This run uses the ASAP7 PDK with modified .lib files. The gates' delay, capacitance and power values were changed, so the results differ from those of the original ASAP7. The other PDK files (.lef, .gds, wire RC) are unchanged.

`src/rtl/clk_sel_ctrl.sv`:
```
`default_nettype none
// ============================================================================
//  Module      : clk_sel_ctrl
//  Description : Clock-source select controller for a downstream glitch-free
//                clock mux. Accepts switch requests, waits for the target PLL
//                to report lock, drives the registered select, holds for a
//                settle window, and fails over autonomously when the active
//                PLL loses lock while the other one is locked.
//  Revision    : 1.0 - initial release
// ============================================================================
module clk_sel_ctrl #(
    parameter int SYNC_STAGES   = 2,
    parameter int SETTLE_CYCLES = 16,
    parameter int LOCK_TIMEOUT  = 256,
    parameter int AUTO_FAILOVER = 1
) (
    input  logic clk_i,
    input  logic rst_i,
    input  logic req_valid_i,
    input  logic req_sel_i,
    output logic req_ready_o,
    input  logic pll_1_lock_i,
    input  logic pll_2_lock_i,
    output logic sel_o,
    output logic busy_o,
    output logic done_o,
    output logic err_o,
    output logic failover_o
);

    // Counter is shared by the lock wait and the settle window; it only ever
    // reaches (limit - 1), so sizing for CNT_MAX + 1 can never wrap.
    localparam int CNT_MAX = (SETTLE_CYCLES > LOCK_TIMEOUT) ? SETTLE_CYCLES : LOCK_TIMEOUT;
    localparam int CNT_W   = $clog2(CNT_MAX + 1);

    localparam logic [CNT_W-1:0] SETTLE_LAST  = CNT_W'(SETTLE_CYCLES - 1);
    localparam logic [CNT_W-1:0] TIMEOUT_LAST = CNT_W'(LOCK_TIMEOUT - 1);
    localparam logic [CNT_W-1:0] CNT_ONE      = CNT_W'(1);
    localparam logic             FAILOVER_EN  = (AUTO_FAILOVER != 0);

    typedef enum logic [2:0] {
        ST_IDLE      = 3'd0,
        ST_WAIT_LOCK = 3'd1,
        ST_SWITCH    = 3'd2,
        ST_DONE      = 3'd3,
        ST_ERR       = 3'd4
    } state_t;

    state_t                 state_q, state_d;
    logic                   sel_q, sel_d;
    logic                   target_q, target_d;
    logic [CNT_W-1:0]       cnt_q, cnt_d;
    logic                   done_q, done_d;
    logic                   err_q, err_d;
    logic                   failover_q, failover_d;
    logic [SYNC_STAGES-1:0] sync1_q, sync1_d;
    logic [SYNC_STAGES-1:0] sync2_q, sync2_d;

    logic lock1_s;
    logic lock2_s;
    logic active_lock;
    logic other_lock;
    logic target_lock;
    logic failover_trig;

    // Shift the raw lock levels into their synchronisers; last stage is the
    // only version of lock the control logic ever looks at.
    always_comb begin
        sync1_d = {sync1_q[SYNC_STAGES-2:0], pll_1_lock_i};
        sync2_d = {sync2_q[SYNC_STAGES-2:0], pll_2_lock_i};
    end

    assign lock1_s     = sync1_q[SYNC_STAGES-1];
    assign lock2_s     = sync2_q[SYNC_STAGES-1];
    assign active_lock = sel_q    ? lock2_s : lock1_s;
    assign other_lock  = sel_q    ? lock1_s : lock2_s;
    assign target_lock = target_q ? lock2_s : lock1_s;

    // Failover only fires from IDLE and only when there is a locked source
    // to move to; with both PLLs down the select is left where it is.
    assign failover_trig = FAILOVER_EN && (state_q == ST_IDLE) && !active_lock && other_lock;

    assign req_ready_o = (state_q == ST_IDLE) && !failover_trig;
    assign busy_o      = (state_q != ST_IDLE);
    assign sel_o       = sel_q;
    assign done_o      = done_q;
    assign err_o       = err_q;
    assign failover_o  = failover_q;

    // Next-state and next-output computation for the switch sequencer.
    always_comb begin
        state_d    = state_q;
        sel_d      = sel_q;
        target_d   = target_q;
        cnt_d      = cnt_q;
        done_d     = 1'b0;
        err_d      = 1'b0;
        failover_d = 1'b0;
        case (state_q)
            ST_IDLE: begin
                if (failover_trig) begin
                    // Select flips on the same edge we enter SWITCH.
                    state_d    = ST_SWITCH;
                    target_d   = ~sel_q;
                    sel_d      = ~sel_q;
                    cnt_d      = '0;
                    failover_d = 1'b1;
                end else if (req_valid_i) begin
                    target_d = req_sel_i;
                    if (req_sel_i == sel_q) begin
                        state_d = ST_DONE;
                        done_d  = 1'b1;
                    end else begin
                        state_d = ST_WAIT_LOCK;
                        cnt_d   = '0;
                    end
                end
            end
            ST_WAIT_LOCK: begin
                if (target_lock) begin
                    state_d = ST_SWITCH;
                    sel_d   = target_q;
                    cnt_d   = '0;
                end else if (cnt_q == TIMEOUT_LAST) begin
                    state_d = ST_ERR;
                    err_d   = 1'b1;
                end else begin
                    cnt_d = cnt_q + CNT_ONE;
                end
            end
            ST_SWITCH: begin
                // Lock inputs are deliberately not consulted here: once the
                // mux select has moved the settle window always runs out.
                if (cnt_q == SETTLE_LAST) begin
                    state_d = ST_DONE;
                    done_d  = 1'b1;
                end else begin
                    cnt_d = cnt_q + CNT_ONE;
                end
            end
            ST_DONE: state_d = ST_IDLE;
            ST_ERR:  state_d = ST_IDLE;
            default: state_d = ST_IDLE;
        endcase
    end

    // Sequencer state, registered status pulses and lock synchronisers.
    always_ff @(posedge clk_i) begin
        if (rst_i) begin
            state_q    <= ST_IDLE;
            sel_q      <= 1'b0;
            target_q   <= 1'b0;
            cnt_q      <= '0;
            done_q     <= 1'b0;
            err_q      <= 1'b0;
            failover_q <= 1'b0;
            sync1_q    <= '0;
            sync2_q    <= '0;
        end else begin
            state_q    <= state_d;
            sel_q      <= sel_d;
            target_q   <= target_d;
            cnt_q      <= cnt_d;
            done_q     <= done_d;
            err_q      <= err_d;
            failover_q <= failover_d;
            sync1_q    <= sync1_d;
            sync2_q    <= sync2_d;
        end
    end

endmodule
`default_nettype wire

```
`config.mk`:
```
export PLATFORM = asap7
export DESIGN_NAME = clk_sel_ctrl
export DESIGN_NICKNAME = d
export VERILOG_FILES = /design/src/rtl/clk_sel_ctrl.sv
export SDC_FILE = /design/constraint.sdc
export NUM_CORES = 1
export LEC_CHECK = 0
export ABC_AREA = 0
export BUFFER_PORTS_ARGS = -buffer_cell BUFx2_ASAP7_75t_R
export CAP_MARGIN = 20
export CORE_ASPECT_RATIO = 2
export CORE_MARGIN = 1.2
export CORE_UTILIZATION = 53
export CORNER = WC
export DETAILED_ROUTE_END_ITERATION = 8
export PLACE_DENSITY = 0.81
export SYNTH_ARGS = -nofsm -noshare
export SYNTH_HDL_FRONTEND = slang
export SYNTH_SLANG_ARGS = --single-unit
export WC_NLDM_LIB_FILES = /design/modified/asap7sc7p5t_AO_RVT_SS_nldm_211120.lib /design/modified/asap7sc7p5t_INVBUF_RVT_SS_nldm_220122.lib /design/modified/asap7sc7p5t_OA_RVT_SS_nldm_211120.lib /design/modified/asap7sc7p5t_SIMPLE_RVT_SS_nldm_211120.lib /design/modified/asap7sc7p5t_SEQ_RVT_SS_nldm_220123.lib
```
`constraint.sdc`:
```
# times in ps, capacitances in fF
create_clock -name clk_i -period 520 [get_ports clk_i]
set_clock_uncertainty 10 [all_clocks]
set_input_delay 104 -clock clk_i [delete_from_list [all_inputs] [get_ports clk_i]]
set_output_delay 104 -clock clk_i [all_outputs]
set_load 2 [all_outputs]
```
`asap7_excerpts/config.mk`:
```
# Excerpt of asap7/config.mk
# A value set with ?= is a default, which the design's own settings replace.
export DONT_USE_CELLS          = *x1p*_ASAP7* *xp*_ASAP7*
export DONT_USE_CELLS          += SDF* ICG*
export IO_PLACER_H             ?= M4
export IO_PLACER_V             ?= M5
export MIN_ROUTING_LAYER       ?= M2
export MIN_CLK_ROUTING_LAYER   ?= M4
export MAX_ROUTING_LAYER       ?= M7
```
`asap7_excerpts/tech.lef`:
```
# Excerpt of asap7/lef/asap7_tech_1x_201209.lef
LAYER M2
  TYPE ROUTING ;
  DIRECTION HORIZONTAL ;
  WIDTH 0.018 ;
  PITCH 0.045 0.036 ;
END M2
LAYER M3
  TYPE ROUTING ;
  DIRECTION VERTICAL ;
  PITCH 0.036 ;
  WIDTH 0.018 ;
END M3
LAYER M4
  TYPE ROUTING ;
  DIRECTION HORIZONTAL ;
  PITCH 0.048 ;
  WIDTH 0.024 ;
END M4
LAYER M5
  TYPE ROUTING ;
  DIRECTION VERTICAL ;
  PITCH 0.048 ;
  WIDTH 0.024 ;
END M5
LAYER M6
  TYPE ROUTING ;
  DIRECTION HORIZONTAL ;
  PITCH 0.064 ;
  WIDTH 0.032 ;
END M6
LAYER M7
  TYPE ROUTING ;
  DIRECTION VERTICAL ;
  PITCH 0.064 ;
  WIDTH 0.032 ;
  TYPE ROUTING ;
  DIRECTION VERTICAL ;
END M7
# Excerpt of asap7/lef/asap7sc7p5t_28_R_1x_220121a.lef
SITE asap7sc7p5t
  CLASS CORE ;
  SIZE 0.054 BY 0.270 ;
END asap7sc7p5t
```
`asap7_excerpts/setRC.tcl`:
```
# Excerpt of asap7/setRC.tcl
# kohm/um and fF/um, for estimates until the routed wires are extracted.
set_layer_rc -layer M2 -resistance 4.62311E-02 -capacitance 1.84542E-01
set_layer_rc -layer M3 -resistance 3.63251E-02 -capacitance 1.53955E-01
set_layer_rc -layer M4 -resistance 2.03083E-02 -capacitance 1.89434E-01
set_layer_rc -layer M5 -resistance 1.93005E-02 -capacitance 1.71593E-01
set_layer_rc -layer M6 -resistance 1.18619E-02 -capacitance 1.76146E-01
set_layer_rc -layer M7 -resistance 1.25311E-02 -capacitance 1.47030E-01
set_wire_rc -signal -resistance 3.23151E-02 -capacitance 1.73323E-01
set_wire_rc -clock -resistance 5.13971E-02 -capacitance 1.44549E-01
```
`asap7_excerpts/modified/cells.lib`:
```
/* Modified .lib (not the original ASAP7 values) */
/* An excerpt, not the whole library; the values are the modified ones that the flow read. It holds,
   for a selection of cell families, the type with the most instances after synthesis of run 1. Some
   cells of the worst setup path after layout of run 1 are included. Delay tables are given for some
   arcs of that path, cut to the rows and columns near its slews and loads. Further tables are
   examples, with their first few index points only. Units and nominal conditions, the same in each
   file, are given once. Other cells, attributes and tables are omitted. */
/* /design/modified/asap7sc7p5t_AO_RVT_SS_nldm_211120.lib (modified) */
library (asap7sc7p5t_AO_RVT_SS_nldm_211120) {
  delay_model : table_lookup;
  capacitive_load_unit (1,ff);
  leakage_power_unit : "1pW";
  time_unit : "1ps";
  voltage_unit : "1V";
  nom_voltage : 0.63;
  lu_table_template (delay_template_7x7_x1) {
    variable_1 : input_net_transition;
    variable_2 : total_output_net_capacitance;
  }
  cell (AO32x1_ASAP7_75t_R) {
    area : 0.11664;
    leakage_power () {
      value : 1538.55;
    }
    pin (Y) {
      direction : output;
      function : "(A1 * A2 * A3) + (B1 * B2)";
      timing () {
        related_pin : "A1";
        timing_sense : positive_unate;
        timing_type : combinational;
        cell_rise (delay_template_7x7_x1) {
          index_1 ("5, 10, 20");
          index_2 ("0.72, 1.44, 2.88");
          values ( \
            "30.1546, 35.6351, 45.2147", \
            "31.4231, 36.9177, 46.4648", \
            "34.2753, 39.7588, 49.3201" \
          );
        }
      }
    }
    pin (A1) {
      direction : input;
      capacitance : 0.41561;
      rise_capacitance : 0.413054;
      fall_capacitance : 0.41561;
    }
    pin (A2) {
      direction : input;
      capacitance : 0.34074;
      rise_capacitance : 0.34074;
      fall_capacitance : 0.338353;
    }
    pin (A3) {
      direction : input;
      capacitance : 0.383727;
      rise_capacitance : 0.383727;
      fall_capacitance : 0.380327;
    }
    pin (B1) {
      direction : input;
      capacitance : 0.369699;
      rise_capacitance : 0.369699;
      fall_capacitance : 0.36949;
    }
    pin (B2) {
      direction : input;
      capacitance : 0.332054;
      rise_capacitance : 0.332054;
      fall_capacitance : 0.328325;
    }
  }
}
/* /design/modified/asap7sc7p5t_INVBUF_RVT_SS_nldm_220122.lib (modified) */
library (asap7sc7p5t_INVBUF_RVT_SS_nldm_211120) {
  lu_table_template (delay_template_7x7_x1) {
    variable_1 : input_net_transition;
    variable_2 : total_output_net_capacitance;
  }
  power_lut_template (power_template_7x7_x1) {
    variable_1 : input_transition_time;
    variable_2 : total_output_net_capacitance;
  }
  cell (BUFx2_ASAP7_75t_R) {
    area : 0.0729;
    leakage_power () {
      value : 1565.3;
    }
    pin (Y) {
      direction : output;
      function : "A";
      timing () {
        related_pin : "A";
        timing_sense : positive_unate;
        timing_type : combinational;
        cell_rise (delay_template_7x7_x1) {
          index_1 ("5, 10");
          index_2 ("1.44, 2.88");
          values ( \
            "26.8478, 32.6753", \
            "28.9346, 34.7882" \
          );
        }
      }
    }
    pin (A) {
      direction : input;
      capacitance : 0.33429;
      rise_capacitance : 0.33429;
      fall_capacitance : 0.334208;
    }
  }
  cell (INVx1_ASAP7_75t_R) {
    area : 0.04374;
    leakage_power () {
      value : 735.444;
    }
    pin (Y) {
      direction : output;
      function : "!A";
      timing () {
        related_pin : "A";
        timing_sense : negative_unate;
        timing_type : combinational;
        cell_rise (delay_template_7x7_x1) {
          index_1 ("5, 10");
          index_2 ("0.72, 1.44, 2.88");
          values ( \
            "9.73731, 14.3308, 23.4011", \
            "11.4714, 16.0966, 25.1773" \
          );
        }
      }
      internal_power () {
        related_pin : "A";
        rise_power (power_template_7x7_x1) {
          index_1 ("5, 10");
          index_2 ("0.72, 1.44");
          values ( \
            "0.155323, 0.157721", \
            "0.150883, 0.154301" \
          );
        }
      }
    }
    pin (A) {
      direction : input;
      capacitance : 0.497739;
      rise_capacitance : 0.497739;
      fall_capacitance : 0.497176;
    }
  }
}
/* /design/modified/asap7sc7p5t_OA_RVT_SS_nldm_211120.lib (modified) */
library (asap7sc7p5t_OA_RVT_SS_nldm_211120) {
  lu_table_template (delay_template_7x7_x1) {
    variable_1 : input_net_transition;
    variable_2 : total_output_net_capacitance;
  }
  cell (OA21x2_ASAP7_75t_R) {
    area : 0.10206;
    pin (Y) {
      direction : output;
      function : "(A1 * B) + (A2 * B)";
      timing () {
        related_pin : "A2";
        timing_sense : positive_unate;
        timing_type : combinational;
        cell_fall (delay_template_7x7_x1) {
          index_1 ("20, 40, 80");
          index_2 ("1.44, 2.88");
          values ( \
            "39.0398, 44.18", \
            "45.0557, 50.1701", \
            "55.1246, 60.4312" \
          );
        }
      }
    }
    pin (A1) {
      direction : input;
      capacitance : 0.369364;
      rise_capacitance : 0.365998;
      fall_capacitance : 0.369364;
    }
    pin (A2) {
      direction : input;
      capacitance : 0.390905;
      rise_capacitance : 0.390905;
      fall_capacitance : 0.390344;
    }
    pin (B) {
      direction : input;
      capacitance : 0.382758;
      rise_capacitance : 0.382758;
      fall_capacitance : 0.378394;
    }
  }
  cell (OAI21x1_ASAP7_75t_R) {
    area : 0.11664;
    leakage_power () {
      value : 1202.8;
    }
    pin (Y) {
      direction : output;
      function : "(!A1 * !A2) + (!B)";
    }
    pin (A1) {
      direction : input;
      capacitance : 0.740333;
      rise_capacitance : 0.740333;
      fall_capacitance : 0.733306;
    }
    pin (A2) {
      direction : input;
      capacitance : 0.629544;
      rise_capacitance : 0.629544;
      fall_capacitance : 0.628199;
    }
    pin (B) {
      direction : input;
      capacitance : 0.840643;
      rise_capacitance : 0.839981;
      fall_capacitance : 0.840643;
    }
  }
}
/* /design/modified/asap7sc7p5t_SIMPLE_RVT_SS_nldm_211120.lib (modified) */
library (asap7sc7p5t_SIMPLE_RVT_SS_nldm_211120) {
  lu_table_template (delay_template_7x7_x1) {
    variable_1 : input_net_transition;
    variable_2 : total_output_net_capacitance;
  }
  power_lut_template (power_template_7x7_x1) {
    variable_1 : input_transition_time;
    variable_2 : total_output_net_capacitance;
  }
  cell (AND3x1_ASAP7_75t_R) {
    area : 0.08748;
    leakage_power () {
      value : 995.148;
    }
    pin (Y) {
      direction : output;
      function : "(A * B * C)";
    }
    pin (A) {
      direction : input;
      capacitance : 0.367608;
      rise_capacitance : 0.366521;
      fall_capacitance : 0.367608;
    }
    pin (B) {
      direction : input;
      capacitance : 0.342459;
      rise_capacitance : 0.342459;
      fall_capacitance : 0.336329;
    }
    pin (C) {
      direction : input;
      capacitance : 0.34193;
      rise_capacitance : 0.34193;
      fall_capacitance : 0.334615;
    }
  }
  cell (AND5x2_ASAP7_75t_R) {
    area : 0.2916;
    pin (Y) {
      direction : output;
      function : "(A * B * C * D * E)";
      timing () {
        related_pin : "A";
        timing_sense : positive_unate;
        timing_type : combinational;
        cell_fall (delay_template_7x7_x1) {
          index_1 ("20, 40, 80, 160");
          index_2 ("5.76, 11.52");
          values ( \
            "38.6862, 50.4527", \
            "44.3443, 56.1231", \
            "54.3407, 66.2078", \
            "67.4958, 79.7275" \
          );
        }
      }
    }
    pin (A) {
      direction : input;
      capacitance : 0.623645;
      rise_capacitance : 0.621914;
      fall_capacitance : 0.623645;
    }
    pin (B) {
      direction : input;
      capacitance : 0.593019;
      rise_capacitance : 0.593019;
      fall_capacitance : 0.572332;
    }
    pin (C) {
      direction : input;
      capacitance : 0.611251;
      rise_capacitance : 0.611251;
      fall_capacitance : 0.590138;
    }
    pin (D) {
      direction : input;
      capacitance : 0.59093;
      rise_capacitance : 0.59093;
      fall_capacitance : 0.564917;
    }
    pin (E) {
      direction : input;
      capacitance : 0.581607;
      rise_capacitance : 0.581607;
      fall_capacitance : 0.556231;
    }
  }
  cell (NAND2x1_ASAP7_75t_R) {
    area : 0.08748;
    leakage_power () {
      value : 601.741;
    }
    pin (Y) {
      direction : output;
      function : "(!A) + (!B)";
      timing () {
        related_pin : "A";
        timing_sense : negative_unate;
        timing_type : combinational;
        cell_rise (delay_template_7x7_x1) {
          index_1 ("5, 10");
          index_2 ("0.72, 1.44");
          values ( \
            "14.6433, 19.2865", \
            "16.2518, 20.9348" \
          );
        }
      }
      internal_power () {
        related_pin : "B";
        rise_power (power_template_7x7_x1) {
          index_1 ("5, 10, 20");
          index_2 ("0.72, 1.44");
          values ( \
            "0.28025, 0.289015", \
            "0.26874, 0.279716", \
            "0.259802, 0.265722" \
          );
        }
      }
    }
    pin (A) {
      direction : input;
      capacitance : 0.91565;
      rise_capacitance : 0.91565;
      fall_capacitance : 0.883496;
    }
    pin (B) {
      direction : input;
      capacitance : 0.9152;
      rise_capacitance : 0.915108;
      fall_capacitance : 0.9152;
    }
  }
  cell (NOR2x1_ASAP7_75t_R) {
    area : 0.08748;
    leakage_power () {
      value : 946.771;
    }
    pin (Y) {
      direction : output;
      function : "(!A * !B)";
      timing () {
        related_pin : "B";
        timing_sense : negative_unate;
        timing_type : combinational;
        cell_rise (delay_template_7x7_x1) {
          index_1 ("5, 10, 20");
          index_2 ("0.72, 1.44");
          values ( \
            "16.0893, 22.3531", \
            "17.8142, 24.1061", \
            "21.7982, 28.0462" \
          );
        }
      }
    }
    pin (A) {
      direction : input;
      capacitance : 0.714556;
      rise_capacitance : 0.69395;
      fall_capacitance : 0.714556;
    }
    pin (B) {
      direction : input;
      capacitance : 0.726297;
      rise_capacitance : 0.726297;
      fall_capacitance : 0.724988;
    }
  }
  cell (OR3x1_ASAP7_75t_R) {
    area : 0.08748;
    leakage_power () {
      value : 805.166;
    }
    pin (Y) {
      direction : output;
      function : "(A) + (B) + (C)";
      timing () {
        related_pin : "B";
        timing_sense : positive_unate;
        timing_type : combinational;
        cell_fall (delay_template_7x7_x1) {
          index_1 ("20, 40, 80, 160");
          index_2 ("1.44, 2.88, 5.76");
          values ( \
            "66.9926, 78.8198, 99.1356", \
            "72.7134, 84.4903, 104.827", \
            "82.828, 95.0266, 115.532", \
            "97.3521, 109.966, 131.081" \
          );
        }
      }
    }
    pin (A) {
      direction : input;
      capacitance : 0.46131;
      rise_capacitance : 0.46131;
      fall_capacitance : 0.460689;
    }
    pin (B) {
      direction : input;
      capacitance : 0.429159;
      rise_capacitance : 0.42362;
      fall_capacitance : 0.429159;
    }
    pin (C) {
      direction : input;
      capacitance : 0.429596;
      rise_capacitance : 0.422092;
      fall_capacitance : 0.429596;
    }
  }
  cell (OR5x1_ASAP7_75t_R) {
    area : 0.11664;
    pin (Y) {
      direction : output;
      function : "(A) + (B) + (C) + (D) + (E)";
      timing () {
        related_pin : "D";
        timing_sense : positive_unate;
        timing_type : combinational;
        cell_fall (delay_template_7x7_x1) {
          index_1 ("40, 80");
          index_2 ("0.72, 1.44, 2.88");
          values ( \
            "99.4462, 108.72, 123.368", \
            "106.875, 116.157, 130.76" \
          );
        }
      }
    }
    pin (A) {
      direction : input;
      capacitance : 0.405769;
      rise_capacitance : 0.405769;
      fall_capacitance : 0.40402;
    }
    pin (B) {
      direction : input;
      capacitance : 0.365181;
      rise_capacitance : 0.359943;
      fall_capacitance : 0.365181;
    }
    pin (C) {
      direction : input;
      capacitance : 0.363883;
      rise_capacitance : 0.357064;
      fall_capacitance : 0.363883;
    }
    pin (D) {
      direction : input;
      capacitance : 0.364958;
      rise_capacitance : 0.356926;
      fall_capacitance : 0.364958;
    }
    pin (E) {
      direction : input;
      capacitance : 0.396203;
      rise_capacitance : 0.38734;
      fall_capacitance : 0.396203;
    }
  }
  cell (XOR2x2_ASAP7_75t_R) {
    area : 0.16038;
    leakage_power () {
      value : 2731.97;
    }
    pin (Y) {
      direction : output;
      function : "(A * !B) + (!A * B)";
      timing () {
        related_pin : "A";
        timing_sense : positive_unate;
        timing_type : combinational;
        when : "!B";
        cell_rise (delay_template_7x7_x1) {
          index_1 ("5, 10");
          index_2 ("1.44, 2.88, 5.76");
          values ( \
            "29.4809, 34.93, 44.3187", \
            "30.7808, 36.2183, 45.6004" \
          );
        }
      }
    }
    pin (A) {
      direction : input;
      capacitance : 0.550716;
      rise_capacitance : 0.50928;
      fall_capacitance : 0.550716;
    }
    pin (B) {
      direction : input;
      capacitance : 0.585751;
      rise_capacitance : 0.585751;
      fall_capacitance : 0.580549;
    }
  }
}
/* /design/modified/asap7sc7p5t_SEQ_RVT_SS_nldm_220123.lib (modified) */
library (asap7sc7p5t_SEQ_RVT_SS_nldm_220123) {
  lu_table_template (delay_template_7x7) {
    variable_1 : input_net_transition;
    variable_2 : total_output_net_capacitance;
  }
  power_lut_template (passive_power_template_7x1) {
    variable_1 : input_transition_time;
  }
  cell (DFFHQNx1_ASAP7_75t_R) {
    area : 0.2916;
    leakage_power () {
      value : 2172.29;
    }
    pin (QN) {
      direction : output;
      function : "IQN";
      timing () {
        related_pin : "CLK";
        timing_sense : non_unate;
        timing_type : rising_edge;
        cell_fall (delay_template_7x7) {
          index_1 ("40, 80");
          index_2 ("0.72, 1.44, 2.88");
          values ( \
            "87.7031, 96.667, 110.798", \
            "99.1936, 108.148, 122.273" \
          );
        }
      }
    }
    pin (CLK) {
      direction : input;
      capacitance : 0.299247;
      rise_capacitance : 0.2992;
      fall_capacitance : 0.299247;
      internal_power () {
        when : "(!D * !QN)";
        fall_power (passive_power_template_7x1) {
          index_1 ("5, 10, 20");
          values ( \
            "0.731109, 0.727702, 0.721065" \
          );
        }
      }
    }
    pin (D) {
      direction : input;
      capacitance : 0.351566;
      rise_capacitance : 0.351566;
      fall_capacitance : 0.3475;
    }
    ff (IQN,IQNN) {
      clocked_on : "CLK";
      next_state : "!D";
    }
  }
}
```
Results with the modified .lib:
The excerpt's cells in the synthesized netlist of run 1
Instances and area: INVx1 (count 26, total area 1.137 um^2); DFFHQNx1 (count 21, total area 6.124 um^2); NAND2x1 (count 14, total area 1.225 um^2); NOR2x1 (count 11, total area 0.962 um^2); BUFx2 (count 10, total area 0.729 um^2); AND3x1 (count 9, total area 0.787 um^2); OR3x1 (count 9, total area 0.787 um^2); AO32x1 (count 7, total area 0.816 um^2); OAI21x1 (count 6, total area 0.700 um^2); OA21x2 (count 6, total area 0.612 um^2); OR5x1 (count 3, total area 0.350 um^2); XOR2x2 (count 1, total area 0.160 um^2); other types (12) (count 32, total area 3.762 um^2); total (count 155, total area 18.152 um^2).

Cell delays on the worst setup path of the routed design of run 1
Loads are pin plus wire capacitance. Wire resistance can move a delay away from a plain table lookup.

Kind: reg2reg. Clock arrival at the launching flip-flop: 69.0 ps.

Arcs: DFFHQNx1 (pins CLK to QN, edge in and out rise to fall, wire delay to the input 0.0 ps, input slew 47.5 ps, output load 1.30 fF, arc delay 97.1 ps, arrival at the output 166.1 ps); OR5x1 (pins D to Y, edge in and out fall to fall, wire delay to the input 0.1 ps, input slew 41.1 ps, output load 1.43 fF, arc delay 108.7 ps, arrival at the output 274.9 ps); OR5x1 (pins D to Y, edge in and out fall to fall, wire delay to the input 0.1 ps, input slew 44.5 ps, output load 1.61 fF, arc delay 111.3 ps, arrival at the output 386.2 ps); OR3x1 (pins B to Y, edge in and out fall to fall, wire delay to the input 0.2 ps, input slew 47.9 ps, output load 2.40 fF, arc delay 82.5 ps, arrival at the output 469.0 ps); AND5x2 (pins A to Y, edge in and out fall to fall, wire delay to the input 0.2 ps, input slew 48.1 ps, output load 5.25 fF, arc delay 44.9 ps, arrival at the output 514.1 ps); OA21x2 (pins A2 to Y, edge in and out fall to fall, wire delay to the input 1.0 ps, input slew 30.1 ps, output load 0.90 fF, arc delay 40.1 ps, arrival at the output 555.2 ps); NOR2x1 (pins B to Y, edge in and out fall to rise, wire delay to the input 0.1 ps, input slew 14.5 ps, output load 0.57 fF, arc delay 18.3 ps, arrival at the output 573.6 ps).

Arrival time: 573.6 ps. Required time: 561.5 ps. Path slack: -12.1 ps.

Results with the modified .lib:
==> impl_metrics.ini, run 1 <==
[place]
numPortBuffers = 11
pre_cts_slack_ps = -26.6
dp.final_hpwl_um = 218
routabilityCongestion = 0.466

[routing]
initialDrtViolationCount = 47
ant_nets = 0
post-route-drc-count = 0
via_count = 1294
dr.pass1.iters = 4
routedWlPerCell_um = 1.37
finalWirelength_um = 305
viasPerCell = 5.80

[clocking]
cts_tree = done
cts_max_path_buffers = 2
clk_latency_ps = 69
clk_pin_slew_ps = 48
cts_max_level = 1
cts_root_buffer = BUFx2
cts.sinks = 21
cts_buffers = 3

[outcome]
run_status = complete, but fails checks
violations = setup timing

[job]
maxCapViolCount = 0

[critical_path]
reg2regPathDepth = 6
crit_path_start = cnt_q[1]
crit_path_start_kind = register
required_ps = 562
crit_type = register to register
critPathMaxFanout = 6
rrSetupSlack_ps = -12
reg2reg_to = cnt_q[0]
end_kind = register
endpoint = cnt_q[0]
crit_arrival_ps = 574
r2r-start = cnt_q[1]

[power_and_ir_drop]
finalPower_uw = 186
peakVddDrop_uv = 2690
switchingPower_uw = 50.8
power.share.switching_pct = 27.2
power.share.clock_pct = 9.5
p_leak_nw = 186
p_int_uw = 135
p_per_area_mw_per_mm2 = 8920
pwr-share-comb_pct = 49.0
pwr-share-seq_pct = 41.5

[global_routing]
grt_pass1_wl_um = 504
grt_overflow_total = 0
grt_use_total_pct = 5.49
grt_pass1_vias = 1194
grt_max_degree = 19

[sta]
holdWs_ps = 39.1
fmax_mhz = 1880
setup_ws_ps = -12.1
slew_headroom_pct = 57.7
hold_viol_final = 0
fin_crit_sh_pct = 102
rsz0062_at_grt = yes
setup-tns-final_ps = -37.7
worstMarginPinSlew_ps = 135
maxSlewViolCount = 0
min_period_ps = 532
setup_viol = 7

[floorplan]
die_y_um = 10.7
core_area_um2 = 32.8
pin_count = 12
die_area_um2 = 69.8
die_x_um = 6.54
start_util_pct = 55.3
std_cell_rows = 30

[finish]
fin_util_pct = 63.7
finalNetCount = 170
fill_cells = 166
drive_gt1_share_pct = 25.8
n_antenna_cell = 0
syn2layout_area_growth_pct = 15.1

[synthesis]
netlist_area_um2 = 18.2
yosysUniqueCellTypes = 24
ys.flop_type = DFFHQNx1
syn_inst = 155
yosys_warnings = 1
synth_nets = 161
ys_seq_elements = 21
synthArstFlopShare_pct = 0
synth_seq_area_share_pct = 33.7
synth.avg_cell_area_um2 = 0.117

[hold_path]
hp-class = primary input to register
## flip-flops by register name, indices dropped and copies added, names as in the netlist
register,count
cnt_q,9
state_q,3
sync1_q,2
sync2_q,2
done_o,1
err_o,1
failover_o,1
sel_o,1
target_q,1
## how the worst min path moves through the flow
stage,startpoint,to,slack [ps],depth (start not counted)
2_1_floorplan,sync1_q[0],sync1_q[1],69,1
3_3_place_gp,sync1_q[0],sync1_q[1],70,1
3_5_place_dp,sync1_q[0],sync1_q[1],70,1
4_1_cts,pll_2_lock_i,sync2_q[0],36,2
5_1_grt,pll_1_lock_i,sync1_q[0],33,2
6_report,pll_2_lock_i,sync2_q[0],39,2
## placed cells by master, fill, tap and decap left out, drive strengths merged
cell    Yosys  routed
INV        26      27
BUF        17      23
DFFHQN     21      21
NAND2      14      14
NOR2       11      11
AND3        9       9
OR3         9       9
AO32        7       7
OA21        6       6
OAI21       6       6
AO21        4       4
OR2         3       3
OR4         3       3
OR5         3       3
AOI21       3       3
OA211       3       3
AND4        3       3
AND5        2       3
AND2        3       3
XOR2        1       1
AO221       1       1
## routing by layer
| metal | global-route usage [%] | up-vias | routed length (µm) |
|---|---|---|---|
| M6 | 0 | 0 | 0 |
| M5 | 1.71 | 0 | 5 |
| M1 | - | 535 | - |
| M2 | 12.1 | 686 | 112 |
| M7 | 0 | - | 0 |
| M4 | 1.40 | 6 | 25 |
| M3 | 11.3 | 67 | 162 |
## layout make-up
type / count / area [µm²] / share of cell area, %
tap: 60 / 1.75 / 8.37
clock inverter: 1 / 0.0583 / 0.279
inverter: 26 / 1.14 / 5.44
sequential: 21 / 6.12 / 29.3
multi-input combinational: 92 / 9.49 / 45.4
timing repair buffer: 20 / 2.11 / 10.1
clock buffer: 3 / 0.219 / 1.05
## cells in the mapped netlist (4+ instances only)
cell type	n	area, µm²
OAI21x1	6	0.700
DFFHQNx1	21	6.12
BUFx2	10	0.729
OR3x1	9	0.787
AND3x1	9	0.787
AO21x1	4	0.350
NAND2x1	14	1.22
OA21x2	6	0.612
BUFx6f	6	0.875
AO32x1	7	0.816
NOR2x1	11	0.962
INVx1	26	1.14
## power groups by stage
stage                     sequential, mW  clock (mW)  combinational [mW]
after floorplan                   0.0794           0              0.0868
after global placement            0.0801           0              0.0849
after detailed placement          0.0802           0              0.0855
after CTS                         0.0774      0.0180              0.0892
after global routing              0.0778      0.0191              0.0952
final                             0.0774      0.0177              0.0913
## timing repair
| item | in CTS | in global routing |
|---|---|---|
| hold buffers | 0 | 0 |
| setup endpoints to repair | 10 | 9 |
| gates resized for setup | 1 | 1 |
| pin swaps | 2 | 5 |
| cloned | 1 | 0 |
| setup buffers | 0 | 1 |
## worst max-delay path: stages, from the launching register on
cell	delay, ps
DFFHQNx1	97
OR5x1	109
OR5x1	111
OR3x1	83
AND5x2	45
OA21x2	40
NOR2x1	18
## through the flow
| step | area, µm² | instances |
|---|---|---|
| after floorplan | 18.2 | 155 |
| after CTS | 20.6 | 222 |
| final | 20.9 | 223 |
| after global placement | 20.0 | 217 |
| after global routing | 20.9 | 223 |
| after detailed placement | 20.0 | 217 |
## cells by family after synthesis
kind of cell / synth area share (%)
AND/OR/NAND/NOR: 30.5
buffers and inverters: 16.5
AO/OA/AOI/OAI: 18.3
flip-flops: 33.7
XOR/XNOR: 0.884
(Power assumes the default switching activity.)
==> inputs of run 2 (changes only) <==
--- a/config.mk
+++ b/config.mk
@@ -6,7 +6,7 @@
 export NUM_CORES = 1
 export LEC_CHECK = 0
 export ABC_AREA = 0
-export BUFFER_PORTS_ARGS = -buffer_cell BUFx2_ASAP7_75t_R
+export BUFFER_PORTS_ARGS = -buffer_cell BUFx4_ASAP7_75t_R
 export CAP_MARGIN = 20
 export CORE_ASPECT_RATIO = 2
 export CORE_MARGIN = 1.2
Results with the modified .lib:
==> run 2 against run 1 <==
The run still ends with setup timing unresolved. Worst hold slack better by 13 ps. Die area is the same. Clock-buffer cell count rose by 1. Combinational power grew 6.7%. Non-clock buffer count increased by 1. Clock power increased by 9.6%. Largest power group unchanged.
==> impl_metrics.ini, run 2 (synthesis gave the netlist of run 1 again) <==
[sta]
setup_viol = 6
min_period_ps = 525
setup-tns-final_ps = -10.3
holdWs_ps = 52.6
maxSlewViolCount = 0
fin_crit_sh_pct = 101
hold_viol_final = 0
fmax_mhz = 1910
setup_ws_ps = -4.77
rsz0062_at_grt = yes
worstMarginPinSlew_ps = 134
slew_headroom_pct = 58.2

[floorplan]
die_x_um = 6.54
die_y_um = 10.7
die_area_um2 = 69.8
std_cell_rows = 30
core_area_um2 = 32.8
pin_count = 12
start_util_pct = 55.3

[clocking]
cts_hold_buf = 0
clk_pin_slew_ps = 47
cts.sinks = 21
cts_root_buffer = BUFx2
cts_tree = done
cts_max_path_buffers = 2
cts_buffers = 3
cts_max_level = 1
clk_latency_ps = 69

[finish]
fill_cells = 175
syn2layout_area_growth_pct = 16.8
drive_gt1_share_pct = 25.6
largest_reg_flops = 9
layout_common_cells = 26 x INVx1, 21 x DFFHQNx1, 14 x NAND2x1
finalNetCount = 171
reg.largest.list = cnt_q (9), state_q (3)
n_antenna_cell = 0
fin_util_pct = 64.6
mostFrequentLayoutCell = INVx1
seq_area_um2 = 6.12
largest-register = cnt_q
multi_input_area_um2 = 9.32

[power_and_ir_drop]
power.share.switching_pct = 26.2
pwr-share-seq_pct = 39.6
peakVddDrop_uv = 2840
pwr-share-comb_pct = 50.4
finalPower_uw = 194
p_per_area_mw_per_mm2 = 9130
p_int_uw = 143
power.share.clock_pct = 10.0
p_leak_nw = 198
switchingPower_uw = 50.7

[routing]
dr.pass1.iters = 3
ant_nets = 0
initialDrtViolationCount = 37
post-route-drc-count = 0
routedWlPerCell_um = 1.38
finalWirelength_um = 308
via_count = 1309
viasPerCell = 5.84

[critical_path]
reg2reg_to = cnt_q[0]
end_kind = register
crit_arrival_ps = 567
critPathMaxFanout = 6
crit_chain = OR5x1 > OR5x1 > OR3x1 > AND5x2 > OA21x2 > NOR2x1
cpPeakStageDelay_ps = 109
cpMostUsedCell = OR5x1
required_ps = 563
rrSetupSlack_ps = -5
cp_slowest_cell = OR5x1
reg2regPathDepth = 6
r2r-start = cnt_q[3]
crit_path_start_kind = register
crit_type = register to register

[hold_path]
worstHoldStart = rst_i
hold_path_end = cnt_q[2]
hp-class = primary input to register
whs_path_depth = 2

[global_routing]
grt_overflow_total = 0
grt_pass1_vias = 1258
grt_pass1_wl_um = 503
grt_use_total_pct = 5.49
grt_max_degree = 19

[job]
maxCapViolCount = 0

[place]
numPortBuffers = 11
pre_cts_slack_ps = -60.0
routabilityCongestion = 0.469
dp.final_hpwl_um = 222

[outcome]
run_status = complete, but fails checks
violations = setup timing
run 2: changes by cell type in the layout (fill, tap and decap cells not counted):
cell    change
AND5x1      +1
BUFx6f      +1
BUFx2      -10
BUFx4      +11
AND5x2      -1
INVx2       -1
run 2: critical path, delay by kind of cell, from the launching register on:
family	cells	cell delay (ps)
simple gates	5	358
flops	1	99
compound gates	1	40
run 2: cell type report:
type | count | area share (%)
well taps | 60 | 8.25
flip-flops and latches | 21 | 28.9
multi-input cells | 92 | 43.9
repair buffers | 21 | 12.2
clock buffers | 4 | 1.38
inverters | 26 | 5.36
run 2: metrics by stage:
step	cells	area (µm²)
2_1_floorplan	155	18.2
3_3_place_gp	214	19.9
3_5_place_dp	214	19.9
4_1_cts	221	20.8
5_1_grt	224	21.2
6_report	224	21.2
run 2: worst max-delay path by stage:
stage,start,to,slack [ps]
6_report,cnt_q[3],cnt_q[0],-5
5_1_grt,cnt_q[2],cnt_q[0],-18
4_1_cts,cnt_q[2],cnt_q[0],0.7
3_5_place_dp,cnt_q[0],cnt_q[0],-60
3_3_place_gp,cnt_q[0],cnt_q[0],-53
2_1_floorplan,cnt_q[2],cnt_q[1],-53
run 2: per-layer routing:
layer  routed length, µm  vias to the layer above  share of wire [%]  track usage, %
M7                     0                        -                  0               0
M6                     0                        0                  0               0
M5                     5                        0                1.6            1.64
M4                    21                        7                6.8            1.52
M3                   169                       69                 55            12.0
M2                   111                      696                 36            11.2
M1                     -                      537                  -               -
run 2: repair_timing:
action | in CTS | in global routing
setup buffers | 2 | 3
resized for setup | 1 | 0
gates cloned | 1 | 0
endpoints found under the setup margin | 12 | 11
pin swaps | 2 | 7
run 2: power groups by stage:
| stage | Sequential [mW] | Combinational [mW] | Clock (mW) |
|---|---|---|---|
| 2_1_floorplan | 0.0794 | 0.0868 | 0 |
| 3_3_place_gp | 0.0806 | 0.0850 | 0 |
| 3_5_place_dp | 0.0808 | 0.0860 | 0 |
| 4_1_cts | 0.0773 | 0.0937 | 0.0193 |
| 5_1_grt | 0.0769 | 0.101 | 0.0207 |
| 6_report | 0.0766 | 0.0974 | 0.0194 |
==> inputs of run 3 (changes only) <==
--- a/config.mk
+++ b/config.mk
@@ -14,6 +14,7 @@
 export CORNER = WC
 export DETAILED_ROUTE_END_ITERATION = 8
 export PLACE_DENSITY = 0.81
+export SETUP_SLACK_MARGIN = 20.0
 export SYNTH_ARGS = -nofsm -noshare
 export SYNTH_HDL_FRONTEND = slang
 export SYNTH_SLANG_ARGS = --single-unit
Results with the modified .lib:
==> run 3 against run 2 <==
The flow still finishes with violations (setup timing). Die area is the same. Global-route usage increased by 0.084 points. Register-to-register slack got worse by 2 ps. Worst hold slack got worse by 0.77 ps. Worst setup slack got worse by 2.3 ps. Cell area up 0.76%. First-iteration DRC count is 5.4% lower. Non-clock buffer count up 1. Sequential share of layout area fell by 0.22 points. Combinational power increased by 4%. Flip-flop and latch count stayed put. Largest cell class unchanged. Largest power group unchanged.
==> impl_metrics.ini, run 3 (synthesis gave the netlist of run 1 again) <==
[outcome]
run_status = complete, but fails checks
violations = setup timing

[routing]
routedWlPerCell_um = 1.40
wl_m2_um = 117
via_count = 1349
ant_nets = 0
post-route-drc-count = 0
viasPerCell = 6.00
finalWirelength_um = 315
initialDrtViolationCount = 35
wl_m4_um = 22
dr.pass1.iters = 4
m3_length_um = 170

[floorplan]
die_y_um = 10.7
pin_count = 12
die_area_um2 = 69.8
die_x_um = 6.54
start_util_pct = 55.3
core_area_um2 = 32.8
std_cell_rows = 30

[power_and_ir_drop]
pwr-share-seq_pct = 38.8
p_leak_nw = 201
peakVddDrop_uv = 2860
switchingPower_uw = 51.4
power.share.clock_pct = 9.9
power.share.switching_pct = 26.1
finalPower_uw = 197
p_int_uw = 146
p_per_area_mw_per_mm2 = 9230
pwr-share-comb_pct = 51.3

[place]
placed_area_um2 = 19.9
pre_cts_slack_ps = -60.0
dp.final_hpwl_um = 222
dp_cells = 214
numPortBuffers = 11
routabilityCongestion = 0.469

[clocking]
cts_tree = done
cts_max_path_buffers = 2
cts.sinks = 21
cts_root_buffer = BUFx2
clk_pin_slew_ps = 49
cts_buffers = 3
cts_max_level = 1
clk_latency_ps = 70

[finish]
postLayoutCellArea_um2 = 21.4
syn2layout_area_growth_pct = 17.7
layout_common_cells = 26 x INVx1, 21 x DFFHQNx1, 14 x NAND2x1
final_cells = 225
drive_gt1_share_pct = 26.7
reg.largest.list = cnt_q (9), state_q (3)
largest_reg_flops = 9
mostFrequentLayoutCell = INVx1
largest-register = cnt_q
fin_util_pct = 65.1
n_antenna_cell = 0
finalNetCount = 172

[critical_path]
crit_chain = OR5x1 > OR5x1 > OR3x1 > AND5x2 > OA21x2 > NOR2x1
rrSetupSlack_ps = -7
cpMostUsedCell = OR5x1
crit_type = register to register
crit_arrival_ps = 569
required_ps = 562
critPathMaxFanout = 6
cp_slowest_cell = OR5x1
end_kind = register
cpPeakStageDelay_ps = 111
crit_path_start_kind = register

[global_routing]
grt_overflow_total = 0
grt_pass1_vias = 1289
grt_max_degree = 19
grt_pass1_wl_um = 511
grt_use_total_pct = 5.57

[hold_path]
hp-class = primary input to register

[sta]
fmax_mhz = 1900
min_period_ps = 527
fin_crit_sh_pct = 101
rsz0062_at_grt = yes
setup_viol = 7
setup_ws_ps = -7.07
maxSlewViolCount = 0
slew_headroom_pct = 58.2
hold_viol_final = 0
worstMarginPinSlew_ps = 134

[job]
maxCapViolCount = 0
==> run 3: cell count changes in the layout (fill, tap and decap cells not counted) <==
cell / before / now
AND3x1: 9 / 8
BUFx6f: 10 / 11
AND3x2: 0 / 1
==> run 3: worst max-delay path, delay by kind of cell (launching register included) <==
kind	cells	cell delay, ps
AND/OR/NAND/NOR	5	361
AO/OA/AOI/OAI	1	40
flip-flops	1	98
==> run 3: final timing paths <==
check                                  start         end  cells past startpoint
worst max-delay path                cnt_q[2]    cnt_q[0]                      6
worst min-delay path            pll_1_lock_i  sync1_q[0]                      2
worst max register to register      cnt_q[2]    cnt_q[0]                      6
worst min register to register    sync1_q[0]  sync1_q[1]                      1
==> run 3: timing repair <==
item                       in CTS  in global routing
setup endpoints to repair      14                 13
pin swaps                       8                  2
hold buffers                    0                  0
gates cloned                    1                  0
setup buffers                   4                  2
gates resized for setup         1                  1
hold endpoints to repair        0                  0
==> run 3: power by group through the flow <==
stage               clock, mW  sequential (mW)  combinational (mW)
global route           0.0207           0.0767               0.105
CTS                    0.0193           0.0767              0.0972
detailed placement          0           0.0808              0.0860
finish                 0.0196           0.0765               0.101
global placement            0           0.0806              0.0850
floorplan                   0           0.0794              0.0868
==> run 3: per-stage QoR <==
step                      hold slack, ps  TNS [ps]
after global routing                48.3      -129
after floorplan                     69.4      -411
after global placement              70.0      -422
after detailed placement            70.5      -496
final                               51.8     -25.7
after CTS                           52.2         0
==> run 3: final cells by class <==
cell class	instances	area, µm²
Fill cell	171	11.4
Timing Repair Buffer	22	2.73
Multi-Input combinational cell	92	9.33
Sequential cell	21	6.12
Inverter	26	1.14
Clock buffer	4	0.292
Tap cell	60	1.75
==> run 3: metal layers <==
| layer | vias to the layer above | global-route usage, % | part of all wire [%] |
|---|---|---|---|
| M1 | 539 | - | - |
| M2 | 735 | 11.2 | 37 |
| M3 | 68 | 12.3 | 54 |
| M4 | 7 | 1.52 | 7.0 |
| M5 | 0 | 1.64 | 1.6 |
| M6 | 0 | 0 | 0 |
| M7 | - | 0 | 0 |
